`src/rtl/hazard_ctrl_pkg.sv`:
```
// Shared pipeline definitions for the hazard controller: FSM state encoding,
// the default multiply aluop code, counter widths and a small helper used by
// the load-use detector.
package hazard_ctrl_pkg;

    // Hazard FSM states. MEMWAIT remembers which of RUN/MUL it interrupted.
    typedef enum logic [1:0] {
        ST_RUN     = 2'd0,
        ST_MUL     = 2'd1,
        ST_MEMWAIT = 2'd2
    } hz_state_t;

    // aluop code that identifies a multi-cycle multiply in EX.
    localparam logic [3:0] ALUOP_MUL_DEFAULT = 4'b1010;

    // Width of the multiply latency counter (MUL_LAT tops out at 15).
    localparam int MUL_CNT_W  = 4;

    // Width of the saturating memory wait counter.
    localparam int WAIT_CNT_W = 8;

    // Width of the performance counters.
    localparam int PERF_CNT_W = 16;

    // True when a consumer source register matches a producer destination
    // and the consumer actually reads that operand.
    function automatic logic src_match(
        input logic [4:0] rd,
        input logic [4:0] rs,
        input logic       uses
    );
        return uses && (rd == rs);
    endfunction

endpackage

```
`src/rtl/hazard_perf_cnt.sv`:
```
// Free-running performance counter: counts cycles where en is high and wraps
// back to zero after the all-ones value.
module hazard_perf_cnt #(
    parameter int W = 16
) (
    input  logic         clk,
    input  logic         reset,
    input  logic         en,
    output logic [W-1:0] count
);

    logic [W-1:0] count_reg;
    logic [W-1:0] count_next;

    // Natural modulo-2^W increment gives the wrap for free.
    always_comb begin
        count_next = count_reg;
        if (en) begin
            count_next = count_reg + W'(1);
        end
    end

    // Counter register, cleared asynchronously by reset.
    always_ff @(posedge clk or posedge reset) begin
        if (reset) begin
            count_reg <= '0;
        end else begin
            count_reg <= count_next;
        end
    end

    assign count = count_reg;

endmodule

```
`src/rtl/hazard_ctrl.sv`:
```
// Pipeline hazard controller for a 5-stage in-order core. Resolves, in
// priority order, data-memory waits, multi-cycle multiplies in EX, taken
// branch flushes and load-use interlocks, and keeps stall/flush perf counts.
module hazard_ctrl
    import hazard_ctrl_pkg::*;
#(
    parameter int          MUL_LAT     = 3,
    parameter logic [3:0]  MUL_ALUOP   = ALUOP_MUL_DEFAULT,
    parameter int unsigned MEM_TIMEOUT = 255
) (
    input  logic        clk,
    input  logic        reset,
    // ID stage operands
    input  logic [4:0]  ID_rs1,
    input  logic [4:0]  ID_rs2,
    input  logic        ID_uses_rs1,
    input  logic        ID_uses_rs2,
    // ID/EX register
    input  logic        ID_EX_memread,
    input  logic [4:0]  ID_EX_rd,
    input  logic [3:0]  ID_EX_aluop,
    // EX branch resolution
    input  logic        EX_take,
    // EX/MEM register and data memory handshake
    input  logic        EX_MEM_memread,
    input  logic        EX_MEM_memwrite,
    input  logic        mem_ready,
    // Pipeline controls
    output logic        PC_stall,
    output logic        IF_ID_stall,
    output logic        IF_ID_flush,
    output logic        ID_bubble,
    output logic        EX_stall,
    output logic        EX_MEM_bubble,
    output logic        MEM_stall,
    // Status and perf counters
    output logic        mem_timeout,
    output logic [15:0] stall_count,
    output logic [15:0] flush_count
);

    // Value loaded when a multiply is first seen: the number of EX cycles it
    // still needs, counting the current one's successor cycles down to a
    // final non-stalling cycle at count 1.
    localparam logic [MUL_CNT_W-1:0] MUL_LOAD = MUL_CNT_W'(MUL_LAT - 1);
    localparam logic [WAIT_CNT_W-1:0] WAIT_MAX = '1;

    // ------------------------------------------------------------------
    // State
    // ------------------------------------------------------------------
    hz_state_t              state_reg;
    hz_state_t              state_next;
    hz_state_t              ret_state_reg;
    hz_state_t              ret_state_next;
    logic [MUL_CNT_W-1:0]   mul_cnt_reg;
    logic [MUL_CNT_W-1:0]   mul_cnt_next;
    logic                   mul_done_reg;
    logic                   mul_done_next;
    logic [WAIT_CNT_W-1:0]  wait_cnt_reg;
    logic [WAIT_CNT_W-1:0]  wait_cnt_next;
    logic                   mem_timeout_reg;
    logic                   mem_timeout_next;

    // ------------------------------------------------------------------
    // Hazard detection (all combinational)
    // ------------------------------------------------------------------
    logic      mem_pend;
    hz_state_t eff_state;
    logic      mul_op;
    logic      mul_start;
    logic      mul_stall;
    logic      mul_last;
    logic      mul_busy;
    logic      load_use;

    assign mem_pend = (EX_MEM_memread | EX_MEM_memwrite) & ~mem_ready;

    // The cycle mem_ready arrives, MEMWAIT behaves like the state it
    // interrupted so the released pipeline continues without a dead cycle.
    assign eff_state = (state_reg == ST_MEMWAIT) ? ret_state_reg : state_reg;

    assign mul_op    = (ID_EX_aluop == MUL_ALUOP);
    // mul_done blocks re-triggering on a multiply that has already served
    // its stall cycles but has not yet left ID/EX.
    assign mul_start = (eff_state == ST_RUN) & mul_op & ~mul_done_reg;
    assign mul_stall = (eff_state == ST_MUL) & (mul_cnt_reg > MUL_CNT_W'(1));
    assign mul_last  = (eff_state == ST_MUL) & ~mul_stall;
    assign mul_busy  = mul_start | mul_stall;

    assign load_use = ID_EX_memread & (ID_EX_rd != 5'd0) &
                      (src_match(ID_EX_rd, ID_rs1, ID_uses_rs1) |
                       src_match(ID_EX_rd, ID_rs2, ID_uses_rs2));

    // ------------------------------------------------------------------
    // FSM process 1: state and control registers
    // ------------------------------------------------------------------
    always_ff @(posedge clk or posedge reset) begin
        if (reset) begin
            state_reg       <= ST_RUN;
            ret_state_reg   <= ST_RUN;
            mul_cnt_reg     <= '0;
            mul_done_reg    <= 1'b0;
            wait_cnt_reg    <= '0;
            mem_timeout_reg <= 1'b0;
        end else begin
            state_reg       <= state_next;
            ret_state_reg   <= ret_state_next;
            mul_cnt_reg     <= mul_cnt_next;
            mul_done_reg    <= mul_done_next;
            wait_cnt_reg    <= wait_cnt_next;
            mem_timeout_reg <= mem_timeout_next;
        end
    end

    // ------------------------------------------------------------------
    // FSM process 2: next state, multiply counter and memory wait tracking
    // ------------------------------------------------------------------
    always_comb begin
        state_next     = eff_state;
        ret_state_next = ret_state_reg;
        mul_cnt_next   = mul_cnt_reg;

        if (mem_pend) begin
            // Freeze the multiply counter; remember where to come back to.
            state_next = ST_MEMWAIT;
            if (state_reg != ST_MEMWAIT) begin
                ret_state_next = state_reg;
            end
        end else if (mul_start) begin
            state_next   = ST_MUL;
            mul_cnt_next = MUL_LOAD;
        end else if (mul_stall) begin
            state_next   = ST_MUL;
            mul_cnt_next = mul_cnt_reg - MUL_CNT_W'(1);
        end else if (mul_last) begin
            state_next   = ST_RUN;
            mul_cnt_next = '0;
        end

        // mul_done goes high once the remaining EX time drops to the final
        // cycle and falls on the next edge where EX is allowed to advance.
        mul_done_next = mul_done_reg;
        if (!EX_stall) begin
            mul_done_next = 1'b0;
        end else if (mul_busy && !mem_pend && (mul_cnt_next == MUL_CNT_W'(1))) begin
            mul_done_next = 1'b1;
        end

        // Saturating count of consecutive memory wait cycles.
        if (!mem_pend) begin
            wait_cnt_next = '0;
        end else if (wait_cnt_reg == WAIT_MAX) begin
            wait_cnt_next = WAIT_MAX;
        end else begin
            wait_cnt_next = wait_cnt_reg + WAIT_CNT_W'(1);
        end

        mem_timeout_next = mem_timeout_reg |
                           (mem_pend && (32'(wait_cnt_next) >= 32'(MEM_TIMEOUT)));
    end

    // ------------------------------------------------------------------
    // FSM process 3: prioritised pipeline controls, all low during reset
    // ------------------------------------------------------------------
    always_comb begin
        PC_stall      = 1'b0;
        IF_ID_stall   = 1'b0;
        IF_ID_flush   = 1'b0;
        ID_bubble     = 1'b0;
        EX_stall      = 1'b0;
        EX_MEM_bubble = 1'b0;
        MEM_stall     = 1'b0;

        if (!reset) begin
            if (mem_pend) begin
                PC_stall    = 1'b1;
                IF_ID_stall = 1'b1;
                EX_stall    = 1'b1;
                MEM_stall   = 1'b1;
            end else if (mul_busy) begin
                PC_stall      = 1'b1;
                IF_ID_stall   = 1'b1;
                EX_stall      = 1'b1;
                EX_MEM_bubble = 1'b1;
            end else if (EX_take) begin
                // Redirect wins over a load-use: the younger instructions
                // are being squashed anyway, so the PC must move.
                IF_ID_flush = 1'b1;
                ID_bubble   = 1'b1;
            end else if (load_use) begin
                PC_stall    = 1'b1;
                IF_ID_stall = 1'b1;
                ID_bubble   = 1'b1;
            end
        end
    end

    assign mem_timeout = mem_timeout_reg;

    // ------------------------------------------------------------------
    // Performance counters
    // ------------------------------------------------------------------
    hazard_perf_cnt #(
        .W (PERF_CNT_W)
    ) u_stall_cnt (
        .clk   (clk),
        .reset (reset),
        .en    (PC_stall),
        .count (stall_count)
    );

    hazard_perf_cnt #(
        .W (PERF_CNT_W)
    ) u_flush_cnt (
        .clk   (clk),
        .reset (reset),
        .en    (IF_ID_flush),
        .count (flush_count)
    );

endmodule

```
`config.mk`:
```
export PLATFORM = asap7
export DESIGN_NAME = hazard_ctrl
export DESIGN_NICKNAME = d
export VERILOG_FILES = /design/src/rtl/hazard_ctrl_pkg.sv /design/src/rtl/hazard_perf_cnt.sv /design/src/rtl/hazard_ctrl.sv
export SDC_FILE = /design/constraint.sdc
export NUM_CORES = 1
export LEC_CHECK = 0
export ABC_AREA = 1
export BUFFER_PORTS_ARGS = -buffer_cell BUFx2_ASAP7_75t_R
export CAP_MARGIN = 20
export CORE_MARGIN = 0.5
export CORE_UTILIZATION = 63
export CORNER = BC
export CTS_BUF_LIST = BUFx2_ASAP7_75t_R
export CTS_CLUSTER_SIZE = 10
export DETAILED_ROUTE_END_ITERATION = 16
export HOLD_SLACK_MARGIN = 15.0
export PLACE_DENSITY = 0.89
export SKIP_CTS_REPAIR_TIMING = 1
export SLEW_MARGIN = 5
export SYNTH_ARGS = -nofsm -noshare
export SYNTH_HDL_FRONTEND = slang
export SYNTH_SLANG_ARGS = --single-unit
```
`constraint.sdc`:
```
# times in ps, capacitances in fF
create_clock -name clk -period 620 [get_ports clk]
set_input_delay 31 -clock clk [delete_from_list [all_inputs] [get_ports clk]]
set_output_delay 31 -clock clk [all_outputs]
set_load 2 [all_outputs]
```
# After elaboration in Yosys (flattened, before gate mapping)
# Cells that the tools add are included.
# classes
reduce_logical	9
n_mux	33
n_lt_le_gt_ge	2
bitwise_logic	14
n_addsub	4
n_eq_ne	9
# op_table
operator	n
16-bit by 1-bit adder with 16-bit output (second input constant)	2
1-bit 2-to-1 mux	22
4-bit 2-to-1 mux	4
8-bit 2-to-1 mux	2
5-bit == test	2
2-bit 2-to-1 mux	5
8-bit by 1-bit adder with 8-bit output (second input constant)	1
8-bit == test (second input constant)	1
8-bit >= comparator (second input constant)	1
1-bit bitwise AND	7
1-bit logical AND	5
5-bit nonzero test	1
4-bit by 1-bit == test with 1-bit output (second input constant)	1
4-bit == test (second input constant)	1
4-bit by 1-bit > comparator with 1-bit output (second input constant)	1
1-bit bitwise OR	4
4-bit by 1-bit subtractor with 4-bit output (second input constant)	1
1-bit NOT	3
2-bit by 1-bit == test with 1-bit output (second input constant)	1
2-bit == test (second input constant)	1
2-bit logical NOT	1
2-bit by 1-bit != test with 1-bit output (second input constant)	1
2-bit != test (second input constant)	1
2-bit AND reduction	1
1-bit logical NOT	1
# word_totals
out_inout_bits	40
reg_bits	50
elab_cells	79
in_bits	28

# Depth between registers and ports, before layout
# Gate-level depths: netlist (run 1).
# logic_depth
word_depth	14
depth_mapped	10
mapped_depth_nobuf	10

# Hierarchy
# A second synthesis (run 1) with hierarchy kept.
# hier_totals
cells_unflattened	347
hier_area_um2	49.076
# modules_own_cells
mod	n_inst	seq_area_each_um2	cells_per_inst	area_per_inst_um2
hazard_perf_cnt	2	6.065	100	14.595
hazard_ctrl	1	6.823	147	19.887

# Worst setup path before layout (run 1)
# No wires, ideal clock.
# synth_path
kind	input -> output
startpoint	in reset
endpoint	out PC_stall
setup_slack_ps	330.1
required_time_ps	589.0
path_stages	5
arrival_time_ps	258.9
n_path_buf	2
cell_sequence	INVx1 > OAI21x1 > OAI21x1 > BUFx12f > BUFx2
# synth_via
elab_chain_cells	1
# synth_rtl
element	line_no	text
from (decl)	hazard_ctrl.sv:12	input logic reset,
1-bit 2-to-1 mux	-	
to (decl)	hazard_ctrl.sv:29	output logic PC_stall,
# Every way passes these cells.

# Worst setup path after layout (run 1)
# layout_path
startpoint	reg state_reg[1]
endpoint	out PC_stall
# layout_via
elab_chain_cells	9
elab_cells_between_ends	11
classes_between	eq/ne: 2; mux: 4; bitwise: 4; reduce/logical: 1
# layout_rtl
element	line_no	text
from (decl)	hazard_ctrl.sv:51	hz_state_t state_reg;
from (signal assigned)	hazard_ctrl.sv:106	state_reg <= state_next;
2-bit == test	hazard_ctrl.sv:80	assign eff_state = (state_reg == ST_MEMWAIT) ? ret_state_reg : state_reg;
2-bit 2-to-1 mux (*)	hazard_ctrl.sv:80	
2-bit logical NOT	hazard_ctrl.sv:85	assign mul_start = (eff_state == ST_RUN) & mul_op & ~mul_done_reg;
1-bit bitwise AND (2 in series)	hazard_ctrl.sv:85	
1-bit bitwise OR (*)	hazard_ctrl.sv:88	assign mul_busy = mul_start | mul_stall;
1-bit 2-to-1 mux (*)	hazard_ctrl.sv:180	end else if (mul_busy) begin
1-bit 2-to-1 mux (*)	hazard_ctrl.sv:175	if (mem_pend) begin
1-bit 2-to-1 mux (*)	hazard_ctrl.sv:174	if (!reset) begin
# Mark *: on every way between the ends. The rest lies on a longest branch, timed or not.

==> results of run 1 <==
==> routing by layer <==
metal / wire length [um] / part of all wire / track usage
M6: 0 / 0 / 0
M5: 28 / 0.037 / 0.03143
M3: 403 / 0.54 / 0.2272
M4: 64 / 0.085 / 0.02814
M7: 0 / 0 / 0
M2: 253 / 0.34 / 0.2134
==> power by group through the flow <==
stage | sequential (mW) | clock (mW) | combinational, mW
after global placement | 0.162 | 0 | 0.173
final | 0.159 | 0.0545 | 0.176
after CTS | 0.159 | 0.0557 | 0.176
after floorplan | 0.160 | 0 | 0.136
after detailed placement | 0.162 | 0 | 0.176
after global routing | 0.161 | 0.0584 | 0.184
==> logic make-up (layout without fill, tap and decap cells) <==
family | after synthesis | after routing | synth area share
AND/OR/NAND/NOR | 134 | 134 | 0.2713
buffers and inverters | 80 | 148 | 0.08179
other | 1 | 50 | 0.0008955
XOR/XNOR | 34 | 34 | 0.1119
flip-flops | 50 | 50 | 0.3881
AO/OA/AOI/OAI | 64 | 64 | 0.1460
==> layout by cell type (no fill, tap or decap), types with 3 or more instances in the layout <==
| master | synthesis | layout |
|---|---|---|
| AND3x1 | 12 | 12 |
| DFFASRHQNx1 | 50 | 50 |
| OAI21x1 | 24 | 24 |
| AO21x1 | 10 | 10 |
| NAND2x2 | 3 | 3 |
| BUFx2 | 4 | 73 |
| NAND2x1 | 46 | 46 |
| OA21x2 | 11 | 11 |
| INVx1 | 70 | 70 |
| NAND3x1 | 12 | 12 |
| TIEHIx1 | 1 | 50 |
| XOR2x2 | 33 | 33 |
| NOR3x1 | 5 | 5 |
| AOI21x1 | 15 | 15 |
| AND2x2 | 10 | 10 |
| NOR2x1 | 39 | 39 |
==> stage by stage <==
stage	instances	setup slack, ps	hold WS (ps)
after global placement	536	307.3	37.07
after floorplan	412	330.1	35.82
after CTS	544	303.0	22.38
after detailed placement	536	303.1	37.61
final	544	304.2	21.55
after global routing	544	292.1	22.56
==> worst max-delay path: stages (launching register included) <==
cell and delay, ps:
DFFASRHQNx1 59, AOI21x1 25, NOR2x1 18, NAND2x2 22, NAND2x2 9, OAI21x1 17
OAI21x1 51, BUFx2 34
==> layout make-up <==
type	count	area, um^2
clock inverters	2	0.1604
well taps	64	1.866
tie cells	50	2.187
inverters	72	3.178
multi-input cells	232	25.85
flip-flops and latches	50	18.95
clock buffers	6	0.4374
fillers	380	17.98
repair buffers	68	4.972
==> worst max-delay path by stage <==
stage / slack, ps / cells past startpoint / end
after floorplan: 330 / 5 / PC_stall
after global placement: 307 / 8 / u_stall_cnt.count[15]
after detailed placement: 303 / 8 / u_stall_cnt.count[15]
after CTS: 303 / 7 / IF_ID_stall
after global routing: 292 / 7 / PC_stall
final: 304 / 7 / PC_stall
==> results.md, run 1 <==
* Synth Register Bits at 50
* Die X at 9.805 um
* Grt total ovfl at 0
* Post-synth top area share at 0.3881
* Synth top cells by count: 70 x INVx1, 50 x DFFASRHQNx1, 46 x NAND2x1, 39 x NOR2x1, 33 x XOR2x2
* Final period util at 0.5094
* Peak Freq at 3.166 GHz
* Comb power frac at 0.451
* Setup crit start: state_reg[1]
* Via density at 5.978
* PortBufs at 67
* Worst-skew pair later-pin latency at 42 ps
* Switching part of the total power at 0.4048
* Netlist Area Pre-Place at just under 50 um^2
* Internal power at 231.8 uW
* Critical Path End Type: output port
* Crit start category: flop
* Most numerous cell in the Yosys netlist: INVx1
* Inserted Clock Buffers at 5
* Final setup vio count at 0
* CTS tree: built
* Final wirelength at 749 um
* R2R depth at 9
* Reg2reg setup slack at ~330 ps
* Synth Flop Type: DFFASRHQNx1
* Share of cells above drive strength 1 at 0.2917
* Ys async rst share at 1.000
* Clock slew at reported path FFs at 33 ps
* Layout Utilization at 0.7622
* Synth top area cells: DFFASRHQNx1 39%, XOR2x2 11%, NAND2x1 8.2%
* Dpl hpwl at 613.9 um
* GP Congestion at 0.5738
* Power Density at 6763 nW/um^2
* Max-slew headroom at 0.5135
* Leak at 30.48 nW
* First-pass GRT wire length at between 1000 and 1500 um
* Die height at between 9 and 10 um
* Hold Fails Final Rpt at 0
* H-tree levels at 2
* Max-slew violations at 0
* Post-DRT Antenna Nets at 0
* Syn avg cell area at 0.1346 um^2
* Period minus WS final at between 300 and 400 ps
* Share of power burned in registers at 0.409
* Status: finished, final reports clean
* Slew @ Worst Pin at ~160 ps
* CTS root buf: BUFx2
* Max VDD drop at 2.020 mV
* RSZ-0062 raised after global routing: no
* Placed cell areas at 57.01 um^2
* R2r endpoint: u_stall_cnt.count[15]
* Area overhead of the layout relative to synthesis at 17.94%
* Total power at 389.6 uW
* Sequential area share after synthesis at 0.3881
* Via count at 3252
* Largest net degree at the start of global routing at 31
* Placeable Area at 75.58 um^2
* Final sum of negative setup slack at 0 ps
* Die footprint at between 90 and 100 um^2
* R2r startpoint: state_reg[1]
* Number of global-route vias before repair at 3215
* WP data required at roughly 600 ps
* Top cell type by total area after synthesis: DFFASRHQNx1
* CP Class: flop to output port
* Initial core utilization at 0.6462
* Max-Cap Viols at 0
* Wirelength per Cell at 1.377 um
* Cell count after synthesis at approximately 360
* Synth cell types at 28
* Final instance area at 57.61 um^2
* Worst-path fanout max at 17
* Worst Hold Class: primary input to asynchronous set/reset pin
* Layout net count at 507
* Diodes inserted at 0
* Critical Path AT at 285 ps
* CTS max path bufs at 2
* Clock Skew at about 4.2 ps
* Core Rows at 32
* Gr usage total at 0.1030
* Clock power frac at 0.140
* First drt pass iteration count at 4
* Yosys warnings at 1
* Iter 0 DRT Violations at between 60 and 70
* Clock tree sinks at 50
* IO Pins at just under 70
* DRC viols at 0
* Switching power at 157.7 uW
No activity file was read; power rests on OpenSTA's default activity.
==> run 2, diff against run 1 <==
- ABC_AREA: 1 -> 0
- CORE_UTILIZATION: 63 -> 51
- PLACE_DENSITY: 0.89 -> 0.79
- clock period: 620 -> 270 ps (I/O delays scaled with it)
==> run 2 against run 1 <==
Effect of this change:
- total power increased by 89%
- cell count fell by 15%
- register-to-register slack lost 310 ps
- synthesized area shrank 17%
- highest routed layer unchanged
==> results.md, run 2 <==
* WL M4 at 68 um
* Setup WS post-layout at 8.946 ps
* CP cell instances: AND2x2, AO22x2, AO221x1, OR3x1, INVx1, BUFx2
* Final wirelength at 661 um
* Most numerous cell in the Yosys netlist: DFFASRHQNx1
* CP Class: flop to output port
* Top cell type by total area after synthesis: DFFASRHQNx1
* Area of the multi-input gates at between 15 and 20 um^2
* Clock power frac at 0.169
* Dpl hpwl at between 500 and 600 um
* Gr usage total at 0.08532
* DRC viols at 0
* Synth cell types at 33
* GP Congestion at 0.5310
* Delay-heaviest family, CP: simple AND/OR/NAND/NOR gates
* Clock slew at reported path FFs at between 30 and 40 ps
* Post-Place Cells at 441
* Power Density at ~15000 nW/um^2
* Final period util at 0.9669
* Netlist Area Pre-Place at 40.33 um^2
* Initial core utilization at 0.5303
* Hold Path End: u_flush_cnt.count[7]
* Max VDD drop at 3.896 mV
* Max-slew headroom at 0.8436
* Yosys warnings at 1
* Synth top area cells: DFFASRHQNx1 47%, XNOR2x2 12%, INVx1 5.0%
* CP max stage delay at 55 ps
* Inserted Clock Buffers at 5
* Share of power burned in registers at 0.461
* Die footprint at ~100 um^2
* Fill count at 420
* Die height at 9.892 um
* Grt total ovfl at 0
* Post-DRT Antenna Nets at 0
* Clock Skew at ~5.0 ps
* CTS max path bufs at 2
* Internal power at around 470 uW
* Critical Path End Type: output port
* Via density at 5.920
* Pre-CTS WS at between 15 and 20 ps
* Worst-path fanout max at 8
* R2R depth at 6
* Final sum of negative setup slack at 0 ps
* Max-slew violations at 0
* Switching power at ~270 uW
* Synth Flop Type: DFFASRHQNx1
* Sequential area share after synthesis at 0.4700
* Via count at between 2000 and 3000
* H-tree levels at 2
* Diodes inserted at 0
* Number of global-route vias before repair at 2605
* PortBufs at 67
* Wirelength per Cell at 1.425 um
* Die X at 9.892 um
* CTS root buf: BUFx2
* IO Pins at 68
* Most common cell after layout, fill and taps aside: BUFx2
* Share of cells above drive strength 1 at 0.4000
* Synth Register Bits at 50
* WP data required at roughly 260 ps
* Layout net count at 427
* Worst Hold Class: primary input to flop
* R2r startpoint: u_flush_cnt.count[0]
* Core Rows at 32
* Crit path buffers/inverters at 2
* Total power at 737.8 uW
* Crit start category: flop
* Most frequent cells in the layout: 83 x BUFx2, 50 x DFFASRHQNx1, 50 x TIEHIx1, 45 x INVx1, 31 x XNOR2x2
* Cell count after synthesis at 265
* Hold_sp: EX_take
* Comb power frac at 0.370
* Placeable Area at 76.05 um^2
* Worst Hold Path Cells at 4
* R2r endpoint: u_flush_cnt.count[15]
* First drt pass iteration count at 3
* Reg2reg setup slack at 18 ps
* Syn avg cell area at around 0.15 um^2
* Final Instance Count excl. Fillers at 464
* Period minus WS final at 261.1 ps
* Peak Freq at approximately 3.8 GHz
* CTS tree: built
* First-pass GRT wire length at 1110 um
* Slowest-stage cell, CP: DFFASRHQNx1
* Routed length on M3 at about 320 um
* Synth top cells by count: 50 x DFFASRHQNx1, 46 x INVx1, 31 x XNOR2x2, 19 x OR3x1
* Final setup vio count at 0
* Worst-skew pair later-pin latency at 42 ps
* RSZ-0062 raised after global routing: no
* Ys async rst share at 1.000
* Leak at 26.76 nW
* Post-synth top area share at 0.4700
* Status: finished, final reports clean
* Sequential cell area at 18.95 um^2
* Clock tree sinks at 50
* Largest net degree at the start of global routing at 22
* Area overhead of the layout relative to synthesis at 25.74%
* Switching part of the total power at 0.3646
* Layout Utilization at 0.6668
* Slew @ Worst Pin at ~50 ps
* Iter 0 DRT Violations at 51
* Hold Fails Final Rpt at 0
* Critical Path AT at roughly 250 ps
* Wl on M2 at 238 um
* Max-Cap Viols at 0
## run 2: final cells by class
class / count / share of cell area
inverters: 46 / 0.03997
flip-flops and latches: 50 / 0.3738
well taps: 64 / 0.03680
tie cells: 50 / 0.04313
multi-input cells: 160 / 0.3675
repair buffers: 86 / 0.1271
clock buffers: 5 / 0.007188
clock inverters: 3 / 0.004600
## run 2: worst min-delay path, stage by stage
cell	delay, ps
BUFx2	12
INVx1	9
OR5x1	22
XNOR2x2	20
## run 2: metrics by stage
stage,hold WS [ps],instance area (um^2)
3_5_place_dp,31.10,48.96
5_1_grt,18.20,50.71
2_1_floorplan,22.21,42.49
4_1_cts,-18.52,49.56
6_report,19.29,50.71
3_3_place_gp,30.90,48.96
## run 2: logic make-up after synthesis
| group | synth area share |
|---|---|
| XOR/XNOR | 0.1573 |
| AND/OR/NAND/NOR | 0.2068 |
| other | 0.001085 |
| buffers and inverters | 0.06688 |
| flip-flops | 0.4700 |
| AO/OA/AOI/OAI | 0.09798 |
## run 2: how the worst max path moves through the flow
stage | startpoint | endpoint | cells past startpoint
after detailed placement | state_reg[0] | u_flush_cnt.count[4] | 6
after global placement | state_reg[0] | u_flush_cnt.count[4] | 6
after global routing | mul_cnt_reg[1] | IF_ID_stall | 7
after floorplan | state_reg[0] | u_flush_cnt.count[4] | 7
final | state_reg[0] | IF_ID_flush | 6
after CTS | state_reg[0] | IF_ID_flush | 6
## run 2: power groups by stage
stage	logic (mW)	registers (mW)	clock network, mW
finish	0.273	0.340	0.125
global route	0.286	0.345	0.135
CTS	0.271	0.340	0.129
detailed placement	0.270	0.347	0
global placement	0.268	0.346	0
floorplan	0.188	0.343	0
## run 2: layer usage
metal  track usage  share of wire  vias to the layer above
M1               -              -                     1074
M2          0.1949           0.36                     1462
M3          0.1676           0.49                      168
M4         0.02611           0.10                       43
M5         0.03229          0.045                        0
M6               0              0                        0
M7               0              0                        -
==> run 3, diff against run 2 <==
- PLACE_DENSITY: 0.79 -> 0.9
==> run 3 against run 2 <==
Effect of this change:
- non-clock buffer count increased by 1
- clock power increased by 9.6%
- sequential share of layout area fell by 0.31 points
- flip-flop and latch count did not move
- hold slack lost 1.6 ps
- final area grew 0.83%
- register-to-register slack got worse by 6 ps
- total power rose by 1.9%
- clock skew decreased by 0.49 ps
- routed wire length grew 8.2%
- critical path depth unchanged
- critical endpoint unchanged
- largest power group unchanged
==> results.md, run 3 (same netlist as run 2, synthesis figures left out) <==
* Status: finished, final reports clean
* Clock slew at reported path FFs at 36 ps
* Max-slew violations at 0
* First drt pass iteration count at 2
* Post-DRT Antenna Nets at 0
* Via density at 6.140
* First-pass GRT wire length at 1152 um
* Dpl hpwl at 551.1 um
* Initial core utilization at 0.5303
* Leak at 27.17 nW
* Share of cells above drive strength 1 at 0.4040
* Critical Path End Type: output port
* H-tree levels at 2
* Iter 0 DRT Violations at 47
* Worst-path fanout max at 8
* Via count at 2855
* Diodes inserted at 0
* Max-slew headroom at 0.7812
* Die height at 9.892 um
* Die X at 9.892 um
* Crit path buffers/inverters at 2
* Largest net degree at the start of global routing at 32
* Sequential cell area at around 19 um^2
* CTS root buf: BUFx2
* Final setup vio count at 0
* CTS tree: built
* Layout net count at about 430
* Inserted Clock Buffers at 5
* Area of the multi-input gates at 18.65 um^2
* Power Density at 14710 nW/um^2
* Gr usage total at 0.08923
* Fill count at 370
* Wl on M2 at 224 um
* Hold Fails Final Rpt at 0
* DRC viols at 0
* Most frequent cells in the layout: 80 x BUFx2, 50 x DFFASRHQNx1, 50 x TIEHIx1, 45 x INVx1, 31 x XNOR2x2
* Area overhead of the layout relative to synthesis at 26.79%
* CP max stage delay at between 50 and 60 ps
* Placeable Area at between 70 and 80 um^2
* R2r startpoint: u_flush_cnt.count[0]
* Most common cell after layout, fill and taps aside: BUFx2
* Final sum of negative setup slack at 0 ps
* Grt total ovfl at 0
* Die footprint at 97.85 um^2
* Routed length on M3 at 374 um
* Worst Hold Class: primary input to flop
* Final wirelength at between 700 and 800 um
* GP Congestion at 0.5048
* WP data required at 257 ps
* CTS max path bufs at 2
* PortBufs at 67
* Max-Cap Viols at 0
* Period minus WS final at 261.4 ps
* IO Pins at 68
* CP cell instances: AND2x2, AO22x2, AO221x1, OR3x2, INVx1, BUFx2
* Delay-heaviest family, CP: simple AND/OR/NAND/NOR gates
* Final period util at 0.9681
* WL M4 at 81 um
* Critical Path AT at 248 ps
* Clock tree sinks at 50
* Hold_sp: ID_EX_aluop[0]
* CP Class: flop to output port
* Layout Utilization at 0.6724
* Setup crit start: state_reg[0]
* Reg2reg setup slack at 12 ps
* Worst-skew pair later-pin latency at about 45 ps
* Wirelength per Cell at 1.538 um
* Core Rows at 32
* Slew @ Worst Pin at approximately 70 ps
* Peak Freq at 3.826 GHz
* Number of global-route vias before repair at 2611
* Slowest-stage cell, CP: DFFASRHQNx1
* Clock Skew at 4.522 ps
* Max VDD drop at 4.430 mV
* Crit start category: flop
[run 3: cell types whose count changed in the layout (fill, tap and decap cells not counted), sizes merged]
cell | before | now
BUF | 91 | 92
CKINVDC | 0 | 1
INV | 49 | 48
[run 3: area by class of cell]
cell class | count | share of cell area
tie cells | 50 | 0.04277
clock inverters | 3 | 0.009980
multi-input cells | 160 | 0.3647
flip-flops and latches | 50 | 0.3707
clock buffers | 5 | 0.007129
repair buffers | 87 | 0.1286
inverters | 46 | 0.03963
well taps | 64 | 0.03650
[run 3: final timing paths]
check	endpoint	cells after the start
worst max-delay path	IF_ID_flush	6
worst min-delay path	mul_cnt_reg[1]	5
worst max register to register	u_flush_cnt.count[15]	6
worst min register to register	mem_timeout	1
max in group asynchronous	u_stall_cnt.count[0]	5
min in group asynchronous	u_flush_cnt.count[7]	5
[run 3: metrics by stage]
stage	setup WS [ps]	power [mW]	area [um^2]	hold WS, ps	instances
2_1_floorplan	29.40	0.5306	42.49	22.21	314
3_3_place_gp	22.99	0.6134	48.90	37.21	441
3_5_place_dp	16.69	0.6201	48.90	37.52	441
4_1_cts	-4.942	0.7514	49.78	-10.48	449
5_1_grt	-1.310	0.7792	51.13	17.14	465
6_report	8.625	0.7521	51.13	17.67	465
[run 3: worst min-delay path, cell delays in order]
cell     delay, ps
BUFx2           10
NOR2x1           9
AND5x2          25
OAI21x1         13
OAI21x1          6
[run 3: power by group]
part	total (mW)	internal (mW)	switching, mW
logic	0.275	0.148	0.127
registers	0.340	0.288	0.0518
clock network	0.137	0.0356	0.101
total	0.752	0.472	0.280
[run 3: metal layers]
layer | global-route usage | up-vias | part of all wire
M1 | - | 1079 | -
M2 | 0.1996 | 1515 | 0.31
M3 | 0.1816 | 209 | 0.52
M4 | 0.02114 | 52 | 0.11
M5 | 0.03659 | 0 | 0.049
M6 | 0 | 0 | 0
M7 | 0 | - | 0
